$ cat config.mk
export PLATFORM = asap7
export DESIGN_NAME = ps2_frame_decoder
export DESIGN_NICKNAME = d
export VERILOG_FILES = /design/src/rtl/ps2_pkg.sv /design/src/rtl/ps2_code_fifo.sv /design/src/rtl/ps2_frame_decoder.sv
export SDC_FILE = /design/constraint.sdc
export NUM_CORES = 1
export LEC_CHECK = 0
export BUFFER_PORTS_ARGS = -buffer_cell BUFx4_ASAP7_75t_R
export CAP_MARGIN = 40
export CORE_MARGIN = 0.5
export CORE_UTILIZATION = 35
export CORNER = TC
export DETAILED_ROUTE_END_ITERATION = 10
export GPL_TIMING_DRIVEN = 0
export HOLD_SLACK_MARGIN = 15.0
export MAX_ROUTING_LAYER = M5
export SLEW_MARGIN = 20
export SYNTH_ARGS = -nofsm -noshare
export SYNTH_HDL_FRONTEND = slang
export SYNTH_SLANG_ARGS = --single-unit
$ cat constraint.sdc
# times in ps, capacitances in fF
create_clock -name clk -period 333 [get_ports clk]
set_clock_uncertainty 5 [all_clocks]
set_input_delay 16.65 -clock clk [delete_from_list [all_inputs] [get_ports clk]]
set_output_delay 16.65 -clock clk [all_outputs]
set_load 0.5 [all_outputs]
$ cat src/rtl/ps2_pkg.sv
// Shared PS/2 frame layout, decoder state encoding and frame validation helper.
package ps2_pkg;

    localparam int unsigned PS2_START   = 0;
    localparam int unsigned PS2_D_LSB   = 1;
    localparam int unsigned PS2_D_MSB   = 8;
    localparam int unsigned PS2_PAR     = 9;
    localparam int unsigned PS2_STOP    = 10;
    localparam int unsigned PS2_FRAME_W = 11;
    localparam int unsigned PS2_DATA_W  = PS2_D_MSB - PS2_D_LSB + 1;

    typedef enum logic [1:0] {
        ST_IDLE    = 2'd0,
        ST_RECV    = 2'd1,
        ST_CAPTURE = 2'd2,
        ST_CHECK   = 2'd3
    } ps2_state_e;

    // Start low, stop high, odd parity across data and parity bits.
    function automatic logic frame_ok(input logic [PS2_FRAME_W-1:0] f);
        return ~f[PS2_START] & f[PS2_STOP] & (^f[PS2_PAR:PS2_D_LSB]);
    endfunction

endpackage

$ cat src/rtl/ps2_code_fifo.sv
// Small synchronous FIFO with a registered head word and registered valid flag.
module ps2_code_fifo #(
    parameter int unsigned WIDTH = 8,
    parameter int unsigned DEPTH = 4
) (
    input  logic             clk,
    input  logic             rst,
    input  logic             i_push,
    input  logic [WIDTH-1:0] i_data,
    input  logic             i_pop,
    output logic [WIDTH-1:0] o_head,
    output logic             o_valid,
    output logic             o_full_c
);
    localparam int unsigned PTR_W = $clog2(DEPTH);
    localparam int unsigned CNT_W = PTR_W + 1;

    logic [WIDTH-1:0] r_mem [DEPTH];
    logic [PTR_W-1:0] r_wr_ptr;
    logic [PTR_W-1:0] r_rd_ptr;
    logic [CNT_W-1:0] r_count;
    logic [WIDTH-1:0] r_head;
    logic             r_valid;

    logic             w_pop;
    logic             w_push;
    logic             w_full;
    logic [CNT_W-1:0] w_count_nxt;
    logic [PTR_W-1:0] w_rd_nxt;

    assign w_pop       = r_valid & i_pop;
    assign w_full      = (r_count == CNT_W'(DEPTH));
    assign w_push      = i_push & (~w_full | w_pop);
    assign w_count_nxt = r_count + CNT_W'(w_push) - CNT_W'(w_pop);
    assign w_rd_nxt    = r_rd_ptr + PTR_W'(1);

    // Head is preloaded so the consumer sees the next word the cycle after a pop.
    always_ff @(posedge clk or negedge rst) begin
        if (!rst) begin
            for (int i = 0; i < int'(DEPTH); i++) r_mem[i] <= '0;
            r_wr_ptr <= '0;
            r_rd_ptr <= '0;
            r_count  <= '0;
            r_head   <= '0;
            r_valid  <= 1'b0;
        end else begin
            if (w_push) begin
                r_mem[r_wr_ptr] <= i_data;
                r_wr_ptr        <= r_wr_ptr + PTR_W'(1);
            end
            if (w_pop) r_rd_ptr <= w_rd_nxt;
            r_count <= w_count_nxt;
            r_valid <= (w_count_nxt != CNT_W'(0));
            if (w_push && ((r_count - CNT_W'(w_pop)) == CNT_W'(0)))
                r_head <= i_data;
            else if (w_pop)
                r_head <= r_mem[w_rd_nxt];
        end
    end

    assign o_head   = r_head;
    assign o_valid  = r_valid;
    assign o_full_c = w_full;

endmodule

$ cat src/rtl/ps2_frame_decoder.sv
// Frames PS/2 traffic by counting synchronised ps2_clk falls, validates each
// 11-bit frame and queues good scan codes for a valid/ready consumer.
module ps2_frame_decoder
    import ps2_pkg::*;
#(
    parameter int unsigned SYNC_STAGES = 2,
    parameter int unsigned TIMEOUT_CYC = 5000,
    parameter int unsigned FIFO_DEPTH  = 4
) (
    input  logic                   clk,
    input  logic                   rst,
    input  logic                   ps2_clk,
    input  logic [PS2_FRAME_W-1:0] frame,
    output logic [PS2_DATA_W-1:0]  code,
    output logic                   code_valid,
    input  logic                   code_ready,
    output logic                   frame_err,
    output logic                   timeout,
    output logic                   overflow,
    output logic                   busy
);
    localparam int unsigned TMR_W = (TIMEOUT_CYC > 1) ? $clog2(TIMEOUT_CYC) : 1;
    localparam int unsigned BCN_W = 4;

    logic [SYNC_STAGES-1:0] r_sync;
    logic                   r_sync_last;
    ps2_state_e             r_state;
    logic [BCN_W-1:0]       r_bitcnt;
    logic [TMR_W-1:0]       r_timer;
    logic [PS2_FRAME_W-1:0] r_frame_q;
    logic                   r_frame_err;
    logic                   r_timeout;
    logic                   r_overflow;
    logic                   r_busy;

    logic w_fall;
    logic w_ok;
    logic w_push;
    logic w_pop;
    logic w_full;

    // Preset high so a line idling high after reset produces no false fall.
    always_ff @(posedge clk or negedge rst) begin
        if (!rst) begin
            r_sync      <= '1;
            r_sync_last <= 1'b1;
        end else begin
            r_sync      <= {r_sync[SYNC_STAGES-2:0], ps2_clk};
            r_sync_last <= r_sync[SYNC_STAGES-1];
        end
    end

    assign w_fall = r_sync_last & ~r_sync[SYNC_STAGES-1];
    assign w_ok   = frame_ok(r_frame_q);
    assign w_pop  = code_valid & code_ready;
    assign w_push = (r_state == ST_CHECK) & w_ok;

    always_ff @(posedge clk or negedge rst) begin
        if (!rst) begin
            r_state     <= ST_IDLE;
            r_bitcnt    <= '0;
            r_timer     <= '0;
            r_frame_q   <= '0;
            r_frame_err <= 1'b0;
            r_timeout   <= 1'b0;
            r_overflow  <= 1'b0;
            r_busy      <= 1'b0;
        end else begin
            r_frame_err <= 1'b0;
            r_timeout   <= 1'b0;
            r_overflow  <= 1'b0;
            case (r_state)
                ST_IDLE: begin
                    if (w_fall) begin
                        r_bitcnt <= BCN_W'(1);
                        r_timer  <= '0;
                        r_state  <= ST_RECV;
                        r_busy   <= 1'b1;
                    end
                end
                ST_RECV: begin
                    if (w_fall) begin
                        r_bitcnt <= r_bitcnt + BCN_W'(1);
                        r_timer  <= '0;
                        if (r_bitcnt == BCN_W'(PS2_FRAME_W - 1)) r_state <= ST_CAPTURE;
                    end else if (r_timer == TMR_W'(TIMEOUT_CYC - 1)) begin
                        r_timeout <= 1'b1;
                        r_bitcnt  <= '0;
                        r_state   <= ST_IDLE;
                        r_busy    <= 1'b0;
                    end else begin
                        r_timer <= r_timer + TMR_W'(1);
                    end
                end
                ST_CAPTURE: begin
                    r_frame_q <= frame;
                    r_state   <= ST_CHECK;
                end
                ST_CHECK: begin
                    if (w_ok) r_overflow  <= w_full & ~w_pop;
                    else      r_frame_err <= 1'b1;
                    r_bitcnt <= '0;
                    r_state  <= ST_IDLE;
                    r_busy   <= 1'b0;
                end
                default: begin
                    r_state <= ST_IDLE;
                    r_busy  <= 1'b0;
                end
            endcase
        end
    end

    ps2_code_fifo #(
        .WIDTH (PS2_DATA_W),
        .DEPTH (FIFO_DEPTH)
    ) u_fifo (
        .clk      (clk),
        .rst      (rst),
        .i_push   (w_push),
        .i_data   (r_frame_q[PS2_D_MSB:PS2_D_LSB]),
        .i_pop    (code_ready),
        .o_head   (code),
        .o_valid  (code_valid),
        .o_full_c (w_full)
    );

    assign frame_err = r_frame_err;
    assign timeout   = r_timeout;
    assign overflow  = r_overflow;
    assign busy      = r_busy;

endmodule
==> summary.md, run 1 <==
| Metric | Value |
|---|---|
| Status | `complete, but fails checks` |
| Crit-path leading delay family | `XOR/XNOR gates` |
| CP startpoint kind | `flip-flop` |
| Hold_sp | `ps2_clk` |
| Ys Warns | `1` |
| Worst Tran Pin Value | `around 140 ps` |
| DR vias | `5,098` |
| Final Slew Violations | `0` |
| CTS Buf Count | `9` |
| Core Region | `192.6 um^2` |
| GR Util All Layers | `0.1059` |
| Main synth FF type | `DFFASRHQNx1` |
| Final Hold Viols | `0` |
| Clock root buffer | `BUFx4` |
| Max H-tree Level | `3` |
| Worst path bufs/invs | `2` |
| Final WL | `1.472 mm` |
| Power Density | `approximately 10000 nW/um^2` |
| Worst rel slew slack | `0.5691` |
| Worst-Skew Late Latency | `65 ps` |
| Cells on worst reg2reg path | `9` |
| Period utilisation layout | `1.030` |
| Critical Path AT | `398 ps` |
| CTS tree | `done` |
| Initial DRC Count | `128` |
| Hold Slack | `20.83 ps` |
| Max Root-Sink Buffers | `2` |
| Worst slack, placed | `-62.31 ps` |
| Vias per cell | `6.638` |
| Initial Util | `0.3592` |
| Unique cell type count in the Yosys netlist | `33` |
| Peak VDD IR | `~2300 uV` |
| Die height | `roughly 15 um` |
| First-pass GRT wire length | `2.370 mm` |
| Nets@finish | `677` |
| Crit-path max FO | `3` |
| Wire length per cell | `1.917 um` |
| Final worst path period need | `about 340 ps` |
| Failing checks | `negative setup slack` |
| Number of global-route vias before repair | `4,864` |
| Synth async-reset ratio | `1.000` |
| R2r endpoint | `u_fifo.o_valid` |
| Fmax | `2915 MHz` |
| Ant diodes | `0` |
| Yosys reg bits | `85` |
| Post-DP HPWL | `about 1.0 mm` |
| Crit-path most repeated cell | `XNOR2x1` |
| Die width | `15.06 um` |
| Cell Rows | `approximately 50` |
| Worst setup margin | `-10.02 ps` |
| Synth Cell Area | `between 60 and 70 um^2` |
| Grt total ovfl | `0` |
| Slowest CP cell | `DFFASRHQNx1` |
| Leakage | `~65 nW` |
| Area Overhead vs Synth | `22.79%` |
| Port bufs | `27` |
| Hold Path Stages | `5` |
| Drt pass-1 iters | `2` |
| Top-level I/O count | `28` |
| R2R Path Start | `r_frame_q[7]` |
| Hold crit path type | `in2reg` |
| Share of cells above drive strength 1 | `0.3529` |
| CP max stage delay | `66 ps` |
| Required @ worst endpoint | `388 ps` |
| R2R setup slack | `-10 ps` |
| Post-route DRC | `0` |
| Die area | `between 200 and 250 um^2` |
| Final setup fails | `2` |
| Avg Cell Area, Syn | `~0.14 um^2` |
| Maxcap violations | `0` |
| CP endpoint kind | `flip-flop` |
| Synth Instances | `483` |
| Routed Antenna Nets | `0` |
| RSZ-0062 raised after global routing | `yes` |
| Crit path kind | `reg2reg` |
| Seq/Total Area, Yosys | `0.4659` |
| Pin count of the biggest net entering global routing | `83` |
| CTS clk-pin slew, worst paths | `25 ps` |
| CP cell instances | `XNOR2x2 -> XNOR2x1 -> XNOR2x1 -> XOR2x2 -> OR3x1 -> INVx2 -> FAx1 -> INVx1 -> OR4x1` |
| Clock sinks | `85` |
| GPL Wtd Cong | `0.5884` |
| Hold EP | `r_sync[0]` |
[stage by stage]
step | cells | util | power (W) | TNS (ps) | cell area (um^2)
after CTS | 764 | 0.4394 | 0.0008441 | -42.22 | 84.62
final | 768 | 0.4410 | 0.0008440 | -11.74 | 84.93
after floorplan | 567 | - | 0.0005471 | -60.42 | 72.84
after global placement | 696 | 0.4080 | 0.0006179 | -130.4 | 78.57
after detailed placement | 696 | 0.4080 | 0.0006217 | -142.4 | 78.57
after global routing | 768 | 0.4410 | 0.0008770 | -74.66 | 84.93
[cells in the mapped netlist (6+ instances only)]
cell type	count	area share
OAI21x1	20	0.034
OA21x2	43	0.063
OR3x1	11	0.014
OR5x1	38	0.064
OR4x1	6	0.0089
NAND2x1	19	0.024
NOR2x1	16	0.020
DFFASRHQNx1	85	0.47
XNOR2x2	12	0.028
AND2x2	15	0.019
INVx1	85	0.054
OR2x2	8	0.010
AND3x1	9	0.011
AO21x1	40	0.051
OA211x2	20	0.034
AND4x1	6	0.0089
BUFx2	19	0.020
BUFx6f	6	0.013
[placed cells by master (no fill, tap or decap), drive strengths merged]
cell	count
AO221	1
XNOR2	15
NAND3	1
TIEHI	85
AND2	15
OA21	43
OR2	8
OR4	6
DFFASRHQN	85
AND3	9
OAI21	20
AND5	5
AO32	1
AND4	6
AOI21	3
XOR2	2
BUF	125
OR3	12
FA	1
INV	86
AO21	40
NOR2	16
OA211	20
OR5	41
NAND2	19
NOR3	1
[kinds of logic (layout without fill, tap and decap cells)]
kind of cell / Yosys count / after routing / synth area share
simple gates: 139 / 139 / 0.2108
buf+inv: 112 / 211 / 0.08938
flops: 85 / 85 / 0.4659
other cells: 1 / 85 / 0.0006324
xor+xnor: 17 / 17 / 0.04005
fa+ha+maj: 1 / 1 / 0.002951
compound gates: 128 / 128 / 0.1903
[flip-flops by register name (all words and copies together), names as in the netlist, 2 cells and up]
| signal | cells |
|---|---|
| u_fifo.r_count | 3 |
| u_fifo.r_wr_ptr | 2 |
| r_sync | 2 |
| r_bitcnt | 4 |
| u_fifo.r_mem | 32 |
| u_fifo.o_head | 8 |
| r_state | 2 |
| r_timer | 13 |
| u_fifo.r_rd_ptr | 2 |
| r_frame_q | 11 |
[worst max-delay path by stage]
stage	startpoint	endpoint	slack, ps	cells past startpoint
floorplan	r_frame_q[7]	u_fifo.o_valid	-34	10
global placement	r_frame_q[8]	u_fifo.o_valid	-58	10
detailed placement	r_frame_q[8]	u_fifo.o_valid	-62	10
CTS	r_frame_q[7]	u_fifo.o_valid	-22	10
global route	r_frame_q[7]	u_fifo.o_valid	-21	9
finish	r_frame_q[7]	u_fifo.o_valid	-10	9
[worst min-delay path, delay by kind of cell]
family	cells	cell delay (ps)
buf+inv	5	92
[routing by layer]
| metal | vias up | wire length (um) | track usage |
|---|---|---|---|
| M6 | 0 | 0 | - |
| M2 | 2881 | 580 | 0.1860 |
| M7 | - | 0 | - |
| M3 | 245 | 768 | 0.1723 |
| M1 | 1940 | - | - |
| M5 | 0 | 23 | 0.01483 |
| M4 | 32 | 100 | 0.02246 |
[layout make-up]
cell class | instances | area, um^2
clock inverters | 1 | 0.08748
plain buffers | 26 | 2.318
clock buffers | 15 | 1.954
well taps | 102 | 2.974
flip-flops and latches | 85 | 32.22
fillers | 955 | 107.7
repair buffers | 84 | 7.203
multi-input cells | 285 | 30.72
inverters | 85 | 3.732
tie cells | 85 | 3.718
[report_power, final]
group	leakage, nW	total (W)	internal (W)	switching (W)
logic	49.6	0.000344	0.000182	0.000162
registers	12.9	0.000287	0.000253	0.0000347
clock network	2.64	0.000213	0.000110	0.000102
[timing repair]
item / in CTS / in global routing
setup buffers: 8 / 5
hold buffers: 44 / 0
pin swaps: 4 / 22
endpoints found under the setup margin: 36 / 3
hold endpoints to repair: 95 / 0
Power figures use the tool's default switching activity.
==> run 2: changes to the inputs <==
BUFFER_PORTS_ARGS = default   (was -buffer_cell BUFx4_ASAP7_75t_R)
CTS_CLUSTER_DIAMETER = 50   (was default)
DONT_BUFFER_PORTS = 1   (was default)
==> run 2 against run 1 <==
The run still ends with negative setup slack unresolved; largest cell class unchanged; sequential share of layout area grew 0.68 points; critical path type unchanged; total power shrank 8.5%; largest power group unchanged; clock power fell by 19%; hold slack improved by 3.3 ps; via count down 2.0%; routed wire length fell by 3.6%.
==> summary.md, run 2 (same netlist as run 1, synthesis figures left out) <==
| Metric | Value |
|---|---|
| Fin cells | `764 (-0.52%)` |
| Initial DRC Count | `87 (-32%)` |
| Cell Rows | `51 (unchanged)` |
| Die area | `226.7 um^2 (unchanged)` |
| TNS Setup | `-15.92 ps (-4.177 ps)` |
| DR vias | `4,998 (-2.0%)` |
| Max H-tree Level | `3 (unchanged)` |
| Worst Tran Pin Value | `183.8 ps (+45.92 ps)` |
| Maxcap violations | `0 (unchanged)` |
| R2R Path Start | `r_frame_q[3]` |
| Worst-Skew Late Latency | `67 ps (+2 ps)` |
| Worst rel slew slack | `0.4256 (-0.1435)` |
| M3 wire length | `724 um (-5.7%)` |
| Largest reg by FF count | `u_fifo.r_mem` |
| Wire length per cell | `1.857 um (-3.1%)` |
| Final setup fails | `2 (unchanged)` |
| First-pass GRT wire length | `2.282 mm (-3.7%)` |
| CP cell instances | `XNOR2x2 -> XNOR2x2 -> XOR2x2 -> OR3x1 -> INVx2 -> FAx1 -> INVx1 -> OR4x1` |
| Worst setup margin | `-13.48 ps (-3.452 ps)` |
| Max FFs per register | `32 (unchanged)` |
| Drt pass-1 iters | `4 (+2)` |
| Number of global-route vias before repair | `4,686 (-3.7%)` |
| Port bufs | `0 (-100%)` |
| Crit-path most repeated cell | `XNOR2x2` |
| Vias per cell | `6.542 (-1.4%)` |
| Post-route DRC | `0 (unchanged)` |
| Power Density | `9259 nW/um^2 (-6.8%)` |
| Critical Path AT | `402 ps (+3 ps)` |
| Max Root-Sink Buffers | `2 (unchanged)` |
| GPL Wtd Cong | `0.5841 (-0.73%)` |
| Routed Antenna Nets | `0 (unchanged)` |
| Ant diodes | `0 (unchanged)` |
| Hold crit path type | `in2reg` |
| CTS Buf Count | `9 (unchanged)` |
| Final Hold Viols | `0 (unchanged)` |
| CP max stage delay | `83 ps (+17 ps)` |
| Hold_sp | `code_ready` |
| Required @ worst endpoint | `388 ps (about the same)` |
| Pin count of the biggest net entering global routing | `86 (+3.6%)` |
| Area Overhead vs Synth | `20.61%` |
| Grt total ovfl | `0 (unchanged)` |
| CTS tree | `done` |
| Biggest regs | `u_fifo.r_mem x32, r_timer x13, r_frame_q x11` |
| Wire length on M2 | `555 um (-4.3%)` |
| Clock root buffer | `BUFx4` |
| Peak VDD IR | `2652 uV (+13%)` |
| Post-DP HPWL | `987.3 um (-2.5%)` |
| Final worst path period need | `346.5 ps (+3.452 ps)` |
| Core Region | `192.6 um^2 (unchanged)` |
| Slowest CP cell | `DFFASRHQNx1` |
| Most frequent cells in the layout | `85 x BUFx2, 85 x DFFASRHQNx1, 85 x TIEHIx1` |
| Dpl cell area | `75.82 um^2 (-3.5%)` |
| Period utilisation layout | `1.040 (+0.01037)` |
| Final WL | `1.419 mm (-3.6%)` |
| Failing checks | `negative setup slack` |
| Nets@finish | `673 (-0.59%)` |
| Crit-path max FO | `4 (+1)` |
| CP endpoint kind | `flip-flop` |
| RSZ-0062 raised after global routing | `yes` |
| GR Util All Layers | `0.1027 (-0.003210)` |
| Fmax | `2886 MHz (-1.0%)` |
| Uppermost layer routed | `M5` |
| CP startpoint kind | `flip-flop` |
| Final Slew Violations | `0 (unchanged)` |
| Status | `complete, but fails checks` |
| Worst path bufs/invs | `2 (unchanged)` |
| M4 WL | `110 um (+10%)` |
| Initial Util | `0.3592 (unchanged)` |
| Clock sinks | `85 (unchanged)` |
| Top-level I/O count | `28 (unchanged)` |
| Die height | `15.06 um (unchanged)` |
| Leakage | `63.05 nW (-3.3%)` |
| Die width | `15.06 um (unchanged)` |
| Dpl cells | `669 (-3.9%)` |
| Setup crit start | `r_frame_q[3]` |
| Share of cells above drive strength 1 | `0.3489 (-0.003910)` |
| Crit path kind | `reg2reg` |
| Design Area, Final | `83.43 um^2 (-1.8%)` |
| Crit-path leading delay family | `XOR/XNOR gates` |
| CTS clk-pin slew, worst paths | `28 ps (+3 ps)` |
-- run 2: what timing repair did --
action / in CTS / in global routing
setup buffers: 8 / 4
endpoints found under the hold margin: 108 / 2
pin swaps: 4 / 13
hold buffers: 68 / 1
endpoints found under the setup margin: 3 / 36
-- run 2: final cells by class --
type,instances,area (um^2)
tap,102,2.974
tie,85,3.718
clock buffer,9,0.9185
inverter,85,3.732
sequential,85,32.22
fill,952,109.2
multi-input combinational,285,30.72
clock inverter,7,0.6124
timing repair buffer,80,6.197
buffer,26,2.333
-- run 2: tightest hold or removal path: stages --
cell	delay, ps
BUFx2	16
NAND2x1	14
BUFx2	31
AO21x1	24
OAI21x1	9
-- run 2: final timing paths --
kind | to | cells past startpoint | slack, ps
worst max-delay path | u_fifo.o_valid | 8 | -13
worst min-delay path | u_fifo.o_head[2] | 5 | 24
worst max register to register | u_fifo.o_valid | 8 | -13
worst min register to register | r_sync[1] | 1 | 41
max in group asynchronous | r_sync[0] | 6 | 188
min in group asynchronous | u_fifo.r_rd_ptr[1] | 6 | 32
-- run 2: where the power goes --
part / internal (W) / switching [W] / leakage (nW)
combinational: 0.000156 / 0.000155 / 48.3
clock: 0.0000594 / 0.000113 / 1.79
sequential: 0.000253 / 0.0000360 / 12.9
total: 0.000468 / 0.000304 / 63.0
-- run 2: through the flow --
step | setup WS, ps | hold WS [ps] | util | power [W]
finish | -13.48 | 24.13 | 0.4332 | 0.0007724
detailed placement | -57.10 | -4.256 | 0.3937 | 0.0005819
global route | -21.63 | 20.95 | 0.4332 | 0.0008049
floorplan | -34.28 | -15.02 | - | 0.0005471
global placement | -57.27 | -4.047 | 0.3937 | 0.0005783
CTS | -22.19 | 21.68 | 0.4321 | 0.0007732
-- run 2: routing by layer --
layer | global-route usage | vias to the layer above
M5 | 0.01483 | 0
M1 | - | 1932
M7 | - | -
M4 | 0.02577 | 37
M2 | 0.1825 | 2786
M6 | - | 0
M3 | 0.1619 | 243
==> run 3: changes to the inputs <==
CORE_MARGIN = 2.5   (was 0.5)
CTS_BUF_LIST = BUFx4_ASAP7_75t_R BUFx8_ASAP7_75t_R BUFx16f_ASAP7_75t_R   (was default)
==> run 3 against run 2 <==
Critical path depth did not move; sequential power hardly changed; hold slack lost 9.0 ps; count of clock-buffer cells in the layout unchanged; first-iteration DRC count down 15%; final area about the same; clock power about the same; maximum frequency is 0.21% higher; the run still ends with negative setup slack unresolved; non-clock buffer count did not move; register-to-register slack is essentially flat.
==> summary.md, run 3 (same netlist as run 1, synthesis figures left out) <==
| Metric | Value |
|---|---|
| Maxcap violations | `0 (unchanged)` |
| Failing checks | `negative setup slack` |
| Final worst path period need | `345.8 ps (-0.7220 ps)` |
| Initial Util | `0.3592 (unchanged)` |
| Number of fill cells | `956 (+0.42%)` |
| Comb pwr share | `0.408 (+0.005)` |
| Largest reg by FF count | `u_fifo.r_mem` |
| Design Area, Final | `83.44 um^2 (about the same)` |
| Crit-path leading delay family | `XOR/XNOR gates` |
| Clock Power Share | `0.221 (-0.003)` |
| Hold Slack | `15.18 ps (-8.957 ps)` |
| Die width | `19.06 um (+27%)` |
| CP endpoint kind | `flip-flop` |
| R2r endpoint | `u_fifo.o_valid` |
| Sw Share | `0.3944 (+0.0008213)` |
| CP cell instances | `XNOR2x2 -> XNOR2x2 -> XOR2x2 -> OR3x1 -> INVx2 -> FAx1 -> INVx1 -> OR4x1` |
| Cells on worst reg2reg path | `8 (unchanged)` |
| CTS Buf Count | `9 (unchanged)` |
| Worst Tran Pin Value | `163.9 ps (-19.96 ps)` |
| Number of global-route vias before repair | `4,763 (+1.6%)` |
| Fmax | `2892 MHz (+0.21%)` |
| Die height | `19.06 um (+27%)` |
| Grt total ovfl | `0 (unchanged)` |
| Most frequent cells in the layout | `85 x DFFASRHQNx1, 85 x TIEHIx1, 84 x INVx1, 84 x BUFx2, 43 x OA21x2` |
| Port bufs | `0 (unchanged)` |
| Required @ worst endpoint | `389 ps (about the same)` |
| Top-level I/O count | `28 (unchanged)` |
| Clock root buffer | `BUFx4` |
| Sequential power share | `0.371 (-0.003)` |
| Hold crit path type | `in2async` |
| Nets@finish | `673 (unchanged)` |
| GPL Wtd Cong | `0.5788 (-0.91%)` |
| Final Slew Violations | `0 (unchanged)` |
| GR Util All Layers | `0.06533 (-0.03732)` |
| Vias per cell | `6.597 (+0.84%)` |
| Peak VDD IR | `2476 uV (-6.6%)` |
| R2R Path Start | `r_frame_q[3]` |
| Crit path kind | `reg2reg` |
| RSZ-0062 raised after global routing | `yes` |
| Wire length per cell | `1.952 um (+5.1%)` |
| Max Root-Sink Buffers | `2 (unchanged)` |
| Final Hold Viols | `0 (unchanged)` |
| Post-route DRC | `0 (unchanged)` |
| Sw power | `0.0003058 W (+0.60%)` |
| CTS tree | `done` |
| Worst path bufs/invs | `2 (unchanged)` |
| Status | `complete, but fails checks` |
| Final WL | `1.491 mm (+5.1%)` |
| Wire length on M2 | `588 um (+5.9%)` |
| Final setup fails | `2 (unchanged)` |
| Pin count of the biggest net entering global routing | `86 (unchanged)` |
| Clock sinks | `85 (unchanged)` |
| Max FFs per register | `32 (unchanged)` |
| Initial DRC Count | `74 (-15%)` |
| Drt pass-1 iters | `3 (-1)` |
| First-pass GRT wire length | `2.395 mm (+5.0%)` |
| M3 wire length | `752 um (+3.9%)` |
| Share of cells above drive strength 1 | `0.3489 (unchanged)` |
| CTS clk-pin slew, worst paths | `29 ps (about the same)` |
| Worst rel slew slack | `0.4880 (+0.06237)` |
| Area Overhead vs Synth | `20.64% (about the same)` |
| Cell Rows | `51 (unchanged)` |
| DR vias | `5,040 (+0.84%)` |
| Max H-tree Level | `3 (unchanged)` |
| CP max stage delay | `82 ps (about the same)` |
| Worst setup margin | `-12.75 ps (+0.7220 ps)` |
| Crit-path max FO | `4 (unchanged)` |
| Slowest CP cell | `DFFASRHQNx1` |
| Ant diodes | `0 (unchanged)` |
| Power Density | `9293 nW/um^2 (+0.37%)` |
| Critical Path AT | `402 ps (about the same)` |
| Crit-path most repeated cell | `XNOR2x2` |
| Worst-Skew Late Latency | `67 ps (about the same)` |
| Dpl cell area | `75.82 um^2 (unchanged)` |
| M4 WL | `120 um (+9.1%)` |
| Period utilisation layout | `1.038 (-0.002168)` |
| Internal Pwr Total | `0.0004696 W (+0.25%)` |
| Biggest regs | `u_fifo.r_mem x32, r_timer x13, r_frame_q x11` |
| CP startpoint kind | `flip-flop` |
| Post-DP HPWL | `1.047 mm (+6.1%)` |
| Leakage | `63.09 nW (about the same)` |
| Core Region | `192.6 um^2 (unchanged)` |
| Routed Antenna Nets | `0 (unchanged)` |
| Die area | `363.2 um^2 (+60%)` |
| R2R setup slack | `-13 ps (about the same)` |
-- run 3: power groups by stage --
stage	Combinational (W)	Sequential, W	Clock, W
2_1_floorplan	0.000257	0.000290	0
3_3_place_gp	0.000285	0.000295	0
3_5_place_dp	0.000289	0.000296	0
4_1_cts	0.000311	0.000290	0.000175
5_1_grt	0.000333	0.000291	0.000184
6_report	0.000316	0.000287	0.000172
-- run 3: final cells by class --
| type | count | area (um^2) | share of cell area |
|---|---|---|---|
| Clock buffer | 9 | 0.9185 | 0.01101 |
| Tie cell | 85 | 3.718 | 0.04456 |
| Buffer | 26 | 2.333 | 0.02796 |
| Tap cell | 102 | 2.974 | 0.03565 |
| Multi-Input combinational cell | 285 | 30.72 | 0.3682 |
| Clock inverter | 7 | 0.6124 | 0.007339 |
| Timing Repair Buffer | 80 | 6.211 | 0.07444 |
| Inverter | 85 | 3.732 | 0.04473 |
| Sequential cell | 85 | 32.22 | 0.3862 |
-- run 3: timing repair --
item | in CTS | in global routing
pin swaps | 6 | 11
hold buffers | 68 | 0
endpoints found under the setup margin | 36 | 25
setup buffers | 8 | 4
hold endpoints to repair | 109 | 0
-- run 3: worst max-delay path by stage --
stage                       startpoint             end  slack (ps)  depth (start not counted)
after detailed placement  r_frame_q[7]  u_fifo.o_valid         -58                         10
after global placement    r_frame_q[7]  u_fifo.o_valid         -56                         10
final                     r_frame_q[3]  u_fifo.o_valid         -13                          8
after CTS                 r_frame_q[7]  u_fifo.o_valid         -23                         10
after global routing      r_frame_q[7]  u_fifo.o_valid         -19                          9
after floorplan           r_frame_q[7]  u_fifo.o_valid         -34                         10
-- run 3: through the flow --
step	TNS, ps	power [W]	worst slack [ps]	utilization	instances
2_1_floorplan	-60.42	0.0005471	-34.28	-	567
3_3_place_gp	-124.3	0.0005804	-56.35	0.3937	669
3_5_place_dp	-132.1	0.0005848	-58.48	0.3937	669
4_1_cts	-39.63	0.0007755	-22.67	0.4321	761
5_1_grt	-28.04	0.0008081	-18.58	0.4333	764
6_report	-16.44	0.0007754	-12.75	0.4333	764
-- run 3: worst min-delay path, stage by stage --
cell and delay, ps:
BUFx2 13, BUFx2 15, BUFx2 16, BUFx8 20, BUFx8 40
-- run 3: routing by layer --
layer,GRT usage,part of all wire
M3,0.1030,0.50
M6,-,0
M5,0.009448,0.020
M4,0.01980,0.080
M2,0.1107,0.39
M7,-,0
